$ cat src/rtl/alu_cmd_sequencer.sv
// Command sequencer in front of an ALU: queues commands in an in-order FIFO,
// holds each on the ALU ports for its execute time, reports one response per
// command, and can run a 64-word memory fill sequence when idle.
module alu_cmd_sequencer #(
  parameter int unsigned DEPTH   = 4,
  parameter int unsigned FP_HOLD = 2
) (
  input  logic        clk,
  input  logic        rst,
  input  logic        cmd_valid,
  output logic        cmd_ready,
  input  logic [3:0]  cmd_opcode,
  input  logic        cmd_sel,
  input  logic [5:0]  cmd_adr,
  input  logic [31:0] cmd_imm,
  input  logic [1:0]  cmd_bsel,
  input  logic        fill_start,
  input  logic [31:0] fill_imm,
  output logic [31:0] alu_A,
  output logic        alu_sel,
  output logic [5:0]  alu_adr,
  output logic [3:0]  alu_opcode,
  output logic [1:0]  alu_bsel,
  output logic        alu_en,
  input  logic [31:0] alu_out,
  output logic        rsp_valid,
  output logic [31:0] rsp_data,
  output logic        busy,
  output logic        fill_done
);

  localparam int unsigned AW = $clog2(DEPTH);
  localparam int unsigned CW = AW + 1;
  localparam int unsigned HW = $clog2(FP_HOLD + 1);
  localparam int unsigned SW = 7;

  localparam logic [3:0] OP_ADDI  = 4'b0111;
  localparam logic [3:0] OP_STORE = 4'b1110;
  localparam logic [3:0] OP_FPMAX = 4'b0010;

  typedef struct packed {
    logic [3:0]  opcode;
    logic        sel;
    logic [5:0]  adr;
    logic [31:0] imm;
    logic [1:0]  bsel;
  } cmd_t;

  typedef enum logic [1:0] {S_IDLE, S_EXEC, S_WB, S_FILL} state_t;

  state_t        r_state, w_state_nxt;
  logic [HW-1:0] r_hold, w_hold_nxt;
  logic [SW-1:0] r_step, w_step_nxt;
  cmd_t          r_alu, w_alu_nxt;
  logic          r_alu_en, w_alu_en_nxt;
  logic          r_rsp_valid, w_rsp_valid_nxt;
  logic          r_fill_done, w_fill_done_nxt;

  cmd_t          r_fifo [DEPTH];
  logic [AW-1:0] r_wr_ptr, r_rd_ptr;
  logic [CW-1:0] r_count;
  logic          w_push, w_pop;
  cmd_t          w_cmd_in, w_head;
  logic [HW-1:0] w_head_hold;

  assign w_cmd_in    = '{opcode: cmd_opcode, sel: cmd_sel, adr: cmd_adr,
                         imm: cmd_imm, bsel: cmd_bsel};
  assign w_head      = r_fifo[r_rd_ptr];
  assign w_head_hold = (w_head.opcode <= OP_FPMAX) ? HW'(FP_HOLD) : HW'(1);

  assign cmd_ready = (r_count < CW'(DEPTH)) && (r_state != S_FILL) && !rst;
  assign w_push    = cmd_valid && cmd_ready;
  assign busy      = (r_state != S_IDLE) || (r_count != '0);

  assign alu_A      = r_alu.imm;
  assign alu_sel    = r_alu.sel;
  assign alu_adr    = r_alu.adr;
  assign alu_opcode = r_alu.opcode;
  assign alu_bsel   = r_alu.bsel;
  assign alu_en     = r_alu_en;
  assign rsp_valid  = r_rsp_valid;
  assign rsp_data   = r_rsp_valid ? alu_out : '0;
  assign fill_done  = r_fill_done;

  // FIFO payload storage; data needs no reset since count gates every read
  always_ff @(posedge clk) begin
    if (w_push) r_fifo[r_wr_ptr] <= w_cmd_in;
  end

  // FIFO pointers and occupancy
  always_ff @(posedge clk or posedge rst) begin
    if (rst) begin
      r_wr_ptr <= '0;
      r_rd_ptr <= '0;
      r_count  <= '0;
    end else begin
      if (w_push) r_wr_ptr <= r_wr_ptr + AW'(1);
      if (w_pop)  r_rd_ptr <= r_rd_ptr + AW'(1);
      case ({w_push, w_pop})
        2'b10:   r_count <= r_count + CW'(1);
        2'b01:   r_count <= r_count - CW'(1);
        default: r_count <= r_count;
      endcase
    end
  end

  // FSM state and registered ALU / response drive
  always_ff @(posedge clk or posedge rst) begin
    if (rst) begin
      r_state     <= S_IDLE;
      r_hold      <= '0;
      r_step      <= '0;
      r_alu       <= '0;
      r_alu_en    <= 1'b0;
      r_rsp_valid <= 1'b0;
      r_fill_done <= 1'b0;
    end else begin
      r_state     <= w_state_nxt;
      r_hold      <= w_hold_nxt;
      r_step      <= w_step_nxt;
      r_alu       <= w_alu_nxt;
      r_alu_en    <= w_alu_en_nxt;
      r_rsp_valid <= w_rsp_valid_nxt;
      r_fill_done <= w_fill_done_nxt;
    end
  end

  // Next-state and next-output decode; alu_* fields hold unless reloaded
  always_comb begin
    w_state_nxt     = r_state;
    w_hold_nxt      = r_hold;
    w_step_nxt      = r_step;
    w_alu_nxt       = r_alu;
    w_alu_en_nxt    = 1'b0;
    w_rsp_valid_nxt = 1'b0;
    w_fill_done_nxt = 1'b0;
    w_pop           = 1'b0;
    case (r_state)
      S_IDLE, S_WB: begin
        if (r_count != '0) begin
          w_pop        = 1'b1;
          w_alu_nxt    = w_head;
          w_hold_nxt   = w_head_hold;
          w_alu_en_nxt = 1'b1;
          w_state_nxt  = S_EXEC;
        end else if ((r_state == S_IDLE) && fill_start && !cmd_valid) begin
          w_alu_nxt.opcode = OP_ADDI;
          w_alu_nxt.sel    = 1'b1;
          w_alu_nxt.adr    = '0;
          w_alu_nxt.imm    = fill_imm;
          w_step_nxt       = '0;
          w_alu_en_nxt     = 1'b1;
          w_state_nxt      = S_FILL;
        end else begin
          w_state_nxt = S_IDLE;
        end
      end
      S_EXEC: begin
        if (r_hold <= HW'(1)) begin
          w_rsp_valid_nxt = 1'b1;
          w_state_nxt     = S_WB;
        end else begin
          w_hold_nxt   = r_hold - HW'(1);
          w_alu_en_nxt = 1'b1;
        end
      end
      S_FILL: begin
        if (r_step == {SW{1'b1}}) begin
          w_fill_done_nxt = 1'b1;
          w_state_nxt     = S_IDLE;
        end else begin
          // step bit 0 picks add vs store, upper bits are the word address
          w_step_nxt       = r_step + SW'(1);
          w_alu_nxt.opcode = w_step_nxt[0] ? OP_STORE : OP_ADDI;
          w_alu_nxt.adr    = w_step_nxt[SW-1:1];
          w_alu_en_nxt     = 1'b1;
        end
      end
      default: w_state_nxt = S_IDLE;
    endcase
  end

endmodule
$ cat config.mk
export PLATFORM = ihp-sg13g2
export DESIGN_NAME = alu_cmd_sequencer
export DESIGN_NICKNAME = d
export VERILOG_FILES = /design/src/rtl/alu_cmd_sequencer.sv
export SDC_FILE = /design/constraint.sdc
export NUM_CORES = 1
export LEC_CHECK = 0
export BUFFER_PORTS_ARGS = -buffer_cell sg13g2_buf_2
export CAP_MARGIN = 20
export CORE_MARGIN = 35
export CORE_UTILIZATION = 41
export CTS_CLUSTER_DIAMETER = 40
export DETAILED_ROUTE_END_ITERATION = 10
export GPL_TIMING_DRIVEN = 0
export SYNTH_ARGS = -nofsm -noshare
export SYNTH_HDL_FRONTEND = slang
export SYNTH_SLANG_ARGS = --single-unit
export TNS_END_PERCENT = 50
$ cat constraint.sdc
create_clock -name clk -period 2.16 [get_ports clk]
set_clock_uncertainty 0.05 [all_clocks]
set_input_delay 0.432 -clock clk [delete_from_list [all_inputs] [get_ports clk]]
set_output_delay 0.432 -clock clk [all_outputs]
set_load 0.05 [all_outputs]
==> impl_metrics.json, run 1 <==
{
  "status": "completed",
  "clk_pin_slew_worst_paths_ns": 0.02,
  "layout-drive-gt1-share": 0.2439,
  "layout_commonest_cell": "dfrbpq_1",
  "fmax_mhz": 516.1,
  "clock_tree.buffer_depth": 3,
  "fin_util": 0.5560,
  "drc_errors": 0,
  "power.density_nw_per_um2": 772.3,
  "cts_root_buffer": "buf_8",
  "routedWlPerCell_um": 34.15,
  "vias_per_cell": 5.560,
  "yosysTopAreaCell": "dfrbpq_1",
  "gp_congestion": 0.5961,
  "metal2Wirelength_um": 23580,
  "fp.dieH_um": 293.8,
  "netlist_top_cells_area": "dfrbpq_1 59%, mux2_1 17%, mux4_1 8.2%",
  "fin_nets": 1424,
  "yosys_warnings": 1,
  "maxSlewHeadroom": 0.8240,
  "dpl.hpwl_um": 36270,
  "worst_pin_slew_ns": 0.4414,
  "top_usage_layer": "Metal2",
  "peakVddDrop_mv": 23.49,
  "first_iter_violations": 255,
  "drtAntennaViolNets": 0,
  "clk_latency_ns": 0.33,
  "antenna_cells": 0,
  "grt_remaining_overflow": 0,
  "vias": 7523,
  "hp-class": "reg -> reg",
  "reg2regPathDepth": 9,
  "antenna_found_initial": 0,
  "totalPowerFinal_uw": 21060,
  "die-area_um2": 86310,
  "finalSetupViolCount": 0,
  "rsz0062_at_grt": "no",
  "final-max-slew-violation-count": 0,
  "seq_area_frac_synth": 0.5870,
  "finalCritPeriodShare": 0.8971,
  "avgSynthCellArea_um2": 25.29,
  "wl_metal4_um": 609,
  "area_delta_synth_final_pct": 32.79,
  "rr_startpoint": "r_count[2]",
  "cts.sinks": 246,
  "cts.repair.resized": 0,
  "drv_fanout": 0,
  "min_path_cells": 2,
  "startpoint_type": "flop",
  "use_metal2": 0.1626,
  "ios": 195,
  "num_rows": 58,
  "port_buffers": 194,
  "grt_util_all_layers": 0.06927,
  "dr.pass1.iters": 4,
  "min_from": "alu_A[21]",
  "r2r_slack_ns": 0.22,
  "core_area_um2": 49040,
  "cts_made_buffers": 61,
  "final_cell_mix": "246 x dfrbpq_1, 207 x buf_2, 193 x mux2_1",
  "critPathRequiredTime_ns": 2.32,
  "power.leakage_uw": 1.579,
  "metal3_usage": 0.1185,
  "tap_cells": 0,
  "hold_end": "alu_A[21]",
  "worstPathMaxFanout": 8,
  "synth_area_um2": 20530,
  "gr-usage-metal4": 0,
  "startpoint": "r_count[2]",
  "grt_max_degree": 11,
  "grt_pass1_wl_um": 66880,
  "postCtsSetupRepairBufs": 0,
  "syn_inst": 812,
  "dr_wl_metal3_um": 22020,
  "cts_tree": "done",
  "start_util": 0.4187,
  "r2r-end": "r_fifo[3][21]",
  "grt_pass1_vias": 8464,
  "hold_viol": 0,
  "period_needed_ns": 1.938,
  "critical_path_class": "reg -> reg",
  "cp-end-kind": "flop",
  "maxCapViolCount": 0,
  "cts_max_level": 3,
  "ys_types": 32,
  "synth_top_area_share": 0.5870,
  "arrival_ns": 2.09,
  "cts_hold_buf": 0,
  "routed_wl_um": 46200,
  "die_w_um": 293.8,
  "ys_seq_elements": 246
}
-- metal layers --
metal,vias to the layer above,share of wire
Metal2,3459,0.51
Metal5,-,0
Metal4,0,0.013
Metal3,58,0.48
Metal1,4006,-
-- cell usage after synthesis (all sizes together) --
cell type,count
and2,68
nand2b,6
xnor2,8
nor3,4
nand3,3
or3,3
inv,6
xor2,5
nand4,1
a21oi,39
or2,2
buf,60
nor2b,3
a22oi,2
o21ai,41
nor2,15
tiehi,1
nand2,44
mux4,44
dfrbpq,246
and4,1
a21o,11
mux2,193
and3,5
nand3b,1
-- registers in the layout (all words and copies together) (netlist names) --
| signal | count |
|---|---|
| r_step | 7 |
| r_rd_ptr | 2 |
| alu_en | 1 |
| alu_opcode | 4 |
| alu_sel | 1 |
| r_hold | 2 |
| r_count | 3 |
| fill_done | 1 |
| alu_adr | 6 |
| r_state | 2 |
| alu_bsel | 2 |
| rsp_valid | 1 |
| alu_A | 32 |
| r_fifo | 180 |
| r_wr_ptr | 2 |
-- worst max-delay path, stage by stage (launching register included) --
cell      delay [ns]
dfrbpq_1        0.22
nor2_2          0.10
and3_1          0.13
buf_2           0.10
and3_1          0.14
buf_4           0.10
buf_1           0.31
buf_8           0.17
buf_1           0.27
mux2_1          0.23
-- kinds of logic (layout without fill, tap and decap cells) --
group | Yosys count | after routing | share of synthesized area
mux | 237 | 237 | 0.2522
other cells | 1 | 180 | 0.0003535
simple gates | 156 | 156 | 0.06654
compound gates | 93 | 93 | 0.04347
xor+xnor | 13 | 13 | 0.009191
flops | 246 | 246 | 0.5870
buf+inv | 66 | 428 | 0.04127
-- per-stage QoR --
step	cell area [um^2]	TNS [ns]	setup WS (ns)	instances	hold slack, ns
after detailed placement	24040	-2.446	-0.06655	1247	0.2259
after global routing	27270	0	0.02595	1353	0.2230
after floorplan	21830	0	0.3158	991	0.2134
after global placement	23590	-24.76	-0.4238	1185	0.2208
final	27270	0	0.2222	1353	0.2285
after CTS	27260	0	0.1700	1352	0.2281
-- report_power, final --
| part | switching [uW] | total [uW] | internal [uW] |
|---|---|---|---|
| Clock | 1810 | 6280 | 4470 |
| Sequential | 610 | 9310 | 8700 |
| Combinational | 2640 | 5470 | 2830 |
| Total | 5060 | 21100 | 16000 |
-- area by class of cell --
class | count | area (um^2)
clock inverters | 31 | 208.7
clock buffers | 74 | 3008
repair buffers | 257 | 2217
multi-input cells | 499 | 7626
plain buffers | 60 | 814.7
inverters | 6 | 32.66
fillers | 2527 | 21770
tie cells | 180 | 1306
flip-flops and latches | 246 | 12050
-- worst max path at each step --
stage,endpoint,cells past startpoint
after floorplan,alu_A[0],1
after global placement,alu_A[9],2
after detailed placement,r_fifo[1][8],11
after CTS,r_fifo[1][18],10
after global routing,r_fifo[1][18],10
final,r_fifo[3][21],9
Power figures use the tool's default switching activity.
==> inputs of run 2 (changes only) <==
--- a/config.mk
+++ b/config.mk
@@ -12,6 +12,7 @@
 export CTS_CLUSTER_DIAMETER = 40
 export DETAILED_ROUTE_END_ITERATION = 10
 export GPL_TIMING_DRIVEN = 0
+export SETUP_SLACK_MARGIN = 0.5
 export SYNTH_ARGS = -nofsm -noshare
 export SYNTH_HDL_FRONTEND = slang
 export SYNTH_SLANG_ARGS = --single-unit
==> constraint.sdc (replaced) <==
create_clock -name clk -period 2.16 [get_ports clk]
set_clock_uncertainty 0.05 [all_clocks]
set_input_delay 0.432 -clock clk [delete_from_list [all_inputs] [get_ports clk]]
set_output_delay 0.432 -clock clk [all_outputs]
set_load 0.005 [all_outputs]
==> run 2 against run 1 <==
Clock-buffer cell count up 4; non-clock buffer count up 4; worst setup slack better by 0.32 ns; first-iteration DRC count up 3.1%; routed wire length down 1.7%; combinational power down 12%; critical path type unchanged; largest power group unchanged.
==> impl_metrics.json, run 2 (synthesis results as in run 1) <==
{
  "drv_fanout": 0,
  "start_util": 0.4187,
  "hp-class": "reg -> reg",
  "cts_tree": "done",
  "cts_root_buffer": "buf_8",
  "antenna_found_initial": 0,
  "rsz0062_at_grt": "yes",
  "grt_util_all_layers": 0.06756,
  "grt_remaining_overflow": 0,
  "tap_cells": 0,
  "finalSetupViolCount": 0,
  "maxCapViolCount": 0,
  "routed_wl_um": 45430,
  "period_needed_ns": 1.614,
  "fp.dieH_um": 293.8,
  "cts_hold_buf": 0,
  "drtAntennaViolNets": 0,
  "crit_buf_inv": 5,
  "first_iter_violations": 263,
  "fmax_mhz": 619.4,
  "cp-end-kind": "flop",
  "die-area_um2": 86310,
  "grt_pass1_wl_um": 65050,
  "hold_viol": 0,
  "vias_per_cell": 5.486,
  "max_stage_delay_ns": 0.22,
  "routedWlPerCell_um": 33.45,
  "worstPathMaxFanout": 8,
  "cp_top_family": "buffers and inverters",
  "final_cell_mix": "246 x dfrbpq_1, 227 x buf_2, 193 x mux2_1",
  "core_area_um2": 49040,
  "clk_latency_ns": 0.33,
  "drc_errors": 0,
  "power.leakage_uw": 1.568,
  "worst_slack_ns": 0.5456,
  "largest_reg_flops": 180,
  "dr.pass1.iters": 4,
  "cts_max_level": 3,
  "clock_tree.buffer_depth": 3,
  "fin_nets": 1431,
  "cts_made_buffers": 64,
  "die_w_um": 293.8,
  "critPathRequiredTime_ns": 2.32,
  "arrival_ns": 1.77,
  "gp_congestion": 0.5911,
  "vias": 7450,
  "startpoint_type": "flop",
  "peakVddDrop_mv": 13.74,
  "ios": 195,
  "layout_commonest_cell": "dfrbpq_1",
  "area_delta_synth_final_pct": 34.03,
  "grt_max_degree": 9,
  "largest-register": "r_fifo",
  "stdcell_count": 1358,
  "cp_slowest_cell": "dfrbpq_1",
  "dpl.hpwl_um": 35830,
  "path_cells": "nor2_2 > and3_1 > buf_2 > nand2_1 > nor2_2 > buf_8 > buf_4 > buf_8 > buf_2 > mux2_1",
  "status": "completed",
  "cts.sinks": 246,
  "num_rows": 58,
  "worst_pin_slew_ns": 0.4495,
  "critical_path_class": "reg -> reg",
  "maxSlewHeadroom": 0.8207,
  "power.density_nw_per_um2": 747.9,
  "port_buffers": 194,
  "post-place-cells": 1249,
  "clk_pin_slew_worst_paths_ns": 0.02,
  "grt_pass1_vias": 8119,
  "layout-drive-gt1-share": 0.2739,
  "finalCritPeriodShare": 0.7474,
  "final-max-slew-violation-count": 0,
  "preCtsSetupSlack_ns": -0.1064,
  "antenna_cells": 0
}
-- run 2: routing by layer --
layer,vias up,wire (um),track usage
Metal1,4024,-,-
Metal2,3350,23210,0.1593
Metal3,73,21610,0.1147
Metal4,3,586,0.0003956
Metal5,-,24,0
-- run 2: tightest hold or removal path: stages, from the launching register on --
cell and delay, ns:
dfrbpq_1 0.17, nand2_1 0.03, o21ai_1 0.04
-- run 2: area by class of cell --
type | instances | area [um^2]
fillers | 2540 | 21520
flip-flops and latches | 246 | 12050
multi-input cells | 499 | 7630
clock buffers | 78 | 3103
repair buffers | 261 | 2335
tie cells | 180 | 1306
plain buffers | 60 | 836.4
clock inverters | 28 | 223.2
inverters | 6 | 34.47
-- run 2: final timing paths --
check                           depth (start not counted)  startpoint       endpoint  slack (ns)
min in group asynchronous                               3         rst    r_rd_ptr[1]        0.48
worst max-delay path                                   10  r_count[2]  r_fifo[1][30]        0.55
worst min register to register                          2   alu_A[15]      alu_A[15]        0.23
worst min-delay path                                    2   alu_A[15]      alu_A[15]        0.23
max in group asynchronous                               5         rst    r_rd_ptr[0]        0.94
worst max register to register                         10  r_count[2]  r_fifo[1][30]        0.55
-- run 2: what timing repair did --
item / 4_1_cts / 5_1_grt
setup buffers: 0 / 3
pin swaps: 0 / 3
resized for setup: 22 / 18
endpoints found under the hold margin: 0 / 0
endpoints found under the setup margin: 159 / 125
cloned: 0 / 0
-- run 2: per-stage QoR --
step             util  cell area (um^2)  total power (uW)  hold WS [ns]  TNS [ns]
4_1_cts        0.5593             27430             20700        0.2311         0
5_1_grt        0.5612             27520             21420        0.2263         0
2_1_floorplan       -             21830             12600        0.2134         0
3_3_place_gp   0.4811             23590             13910        0.2201         0
3_5_place_dp   0.4906             24060             14190        0.2249    -3.866
6_report       0.5612             27520             20580        0.2281         0
-- run 2: power breakdown --
part	internal, uW	switching (uW)
registers	8700	601
logic	2850	1970
clock network	4620	1840
==> inputs of run 3 (changes only) <==
==> constraint.sdc (replaced) <==
create_clock -name clk -period 1.7 [get_ports clk]
set_clock_uncertainty 0.05 [all_clocks]
set_input_delay 0.34 -clock clk [delete_from_list [all_inputs] [get_ports clk]]
set_output_delay 0.34 -clock clk [all_outputs]
set_load 0.005 [all_outputs]
==> run 3 against run 2 <==
Cell area rose by 10%; sequential power up 28%; routed wire length grew 7.2%; sequential share of layout area shrank 4.0 points; first-iteration DRC count is 36% higher; largest cell class unchanged; largest power group unchanged.
==> impl_metrics.json, run 3 (synthesis results as in run 1) <==
{
  "combPwrFrac": 0.274,
  "port_buffers": 194,
  "die-area_um2": 86310,
  "peakVddDrop_mv": 15.12,
  "startpoint_type": "flop",
  "rsz0062_at_grt": "yes",
  "worstPathMaxFanout": 3,
  "hp-class": "in -> reg",
  "p_sw_uw": 6013,
  "hold_viol": 0,
  "path_cells": "buf_8 > or3_1 > buf_8 > or3_1 > buf_2",
  "routedWlPerCell_um": 33.78,
  "critical_path_class": "reg -> out",
  "nFillCells": 2233,
  "area_delta_synth_final_pct": 47.76,
  "num_rows": 58,
  "routed_wl_um": 48680,
  "pwr-share-seq": 0.425,
  "start_util": 0.4187,
  "finalCritPeriodShare": 0.8560,
  "grt_max_degree": 9,
  "first_iter_violations": 358,
  "swShare": 0.2158,
  "largest_reg_flops": 180,
  "gp_congestion": 0.6086,
  "ios": 195,
  "fp.dieH_um": 293.8,
  "cts_max_level": 3,
  "period_needed_ns": 1.455,
  "clk_latency_ns": 0.34,
  "cts.sinks": 246,
  "layout_commonest_cell": "dfrbpq_1",
  "grt_pass1_wl_um": 67820,
  "design_area_um2": 30340,
  "die_w_um": 293.8,
  "worst_pin_slew_ns": 0.2756,
  "clkPwrFrac": 0.301,
  "cp_slowest_cell": "dfrbpq_1",
  "grt_pass1_vias": 8508,
  "dpl.hpwl_um": 35970,
  "tap_cells": 0,
  "maxCapViolCount": 0,
  "power.leakage_uw": 1.497,
  "maxSlewHeadroom": 0.8901,
  "multiInputGateArea_um2": 7679,
  "cp_top_family": "simple AND/OR/NAND/NOR gates",
  "setup-tns-final_ns": 0,
  "largest-register": "r_fifo",
  "totalPowerFinal_uw": 27870,
  "vias": 8006,
  "internal-power_uw": 21860,
  "dr.pass1.iters": 6,
  "drtAntennaViolNets": 0,
  "final_cell_mix": "240 x dfrbpq_1, 226 x buf_2, 193 x mux2_1",
  "critPathRequiredTime_ns": 1.31,
  "status": "completed",
  "arrival_ns": 1.07,
  "cp-end-kind": "output pin",
  "fin_nets": 1510,
  "finalSetupViolCount": 0,
  "ff_latch_area_um2": 12060,
  "cts_tree": "done",
  "vias_per_cell": 5.556,
  "final-max-slew-violation-count": 0,
  "antenna_cells": 0,
  "cts_hold_buf": 0,
  "cts_made_buffers": 61,
  "grt_remaining_overflow": 0,
  "crit_buf_inv": 3,
  "fin_util": 0.6187,
  "dpl_cell_area_um2": 24220,
  "clk_pin_slew_worst_paths_ns": 0.02,
  "fmax_mhz": 687.2,
  "max_stage_delay_ns": 0.18,
  "power.density_nw_per_um2": 918.7,
  "drv_fanout": 0,
  "antenna_found_initial": 0,
  "cts_root_buffer": "buf_8",
  "layout-drive-gt1-share": 0.3060,
  "drc_errors": 0,
  "core_area_um2": 49040,
  "clock_tree.buffer_depth": 3,
  "grt_util_all_layers": 0.07046
}
[run 3: cell types whose count changed in the layout (fill, tap and decap cells not counted), sizes merged]
| cell | before | now |
|---|---|---|
| inv | 34 | 33 |
| buf | 399 | 483 |
[run 3: path summary, 6_finish.rpt]
path                       cells past startpoint         from           to  slack (ns)
setup reg to reg                              14   r_count[2]  r_wr_ptr[1]        0.25
max in group asynchronous                      5          rst    alu_A[23]        0.50
min in group asynchronous                      3          rst  alu_bsel[0]        0.41
setup / recovery                               5   r_count[0]         busy        0.24
hold reg to reg                                2     alu_A[3]     alu_A[3]        0.23
hold / removal                                 3  fill_imm[7]     alu_A[7]        0.16
[run 3: metrics by stage]
step	hold slack [ns]	setup WS, ns	instances
floorplan	0.2134	0.4557	991
global placement	0.2215	0.1039	1185
detailed placement	0.2274	-0.4740	1249
CTS	0.1262	0.2200	1406
global route	0.1171	0.1511	1441
finish	0.1626	0.2448	1441
[run 3: tightest hold or removal path: stages]
cell and delay, ns:
buf_2 0.06, a21oi_1 0.06, o21ai_1 0.05
[run 3: power groups by stage]
stage | sequential [uW] | clock, uW | combinational [uW]
final | 11900 | 8380 | 7630
after global routing | 12000 | 8680 | 8180
after CTS | 11900 | 8420 | 6940
after detailed placement | 11900 | 0 | 6200
after global placement | 11900 | 0 | 5890
after floorplan | 11600 | 0 | 4390
[run 3: layout make-up]
cell class | instances | share of cell area
Clock inverter | 27 | 0.006519
Buffer | 60 | 0.05059
Clock buffer | 80 | 0.1053
Sequential cell | 246 | 0.3976
Multi-Input combinational cell | 499 | 0.2531
Tie cell | 180 | 0.04306
Timing Repair Buffer | 343 | 0.1428
Inverter | 6 | 0.001136
[run 3: timing repair]
action	in CTS	in global routing
cloned	0	0
resized for setup	167	84
setup buffers	50	35
setup endpoints to repair	267	275
pin swaps	9	16
[run 3: routing by layer]
layer,GRT usage,vias up,wire length (um),part of all wire
Metal5,0,-,2,0.000041
Metal4,0.0005439,2,654,0.013
Metal3,0.1225,101,23210,0.48
Metal2,0.1624,3711,24820,0.51
Metal1,-,4192,-,-
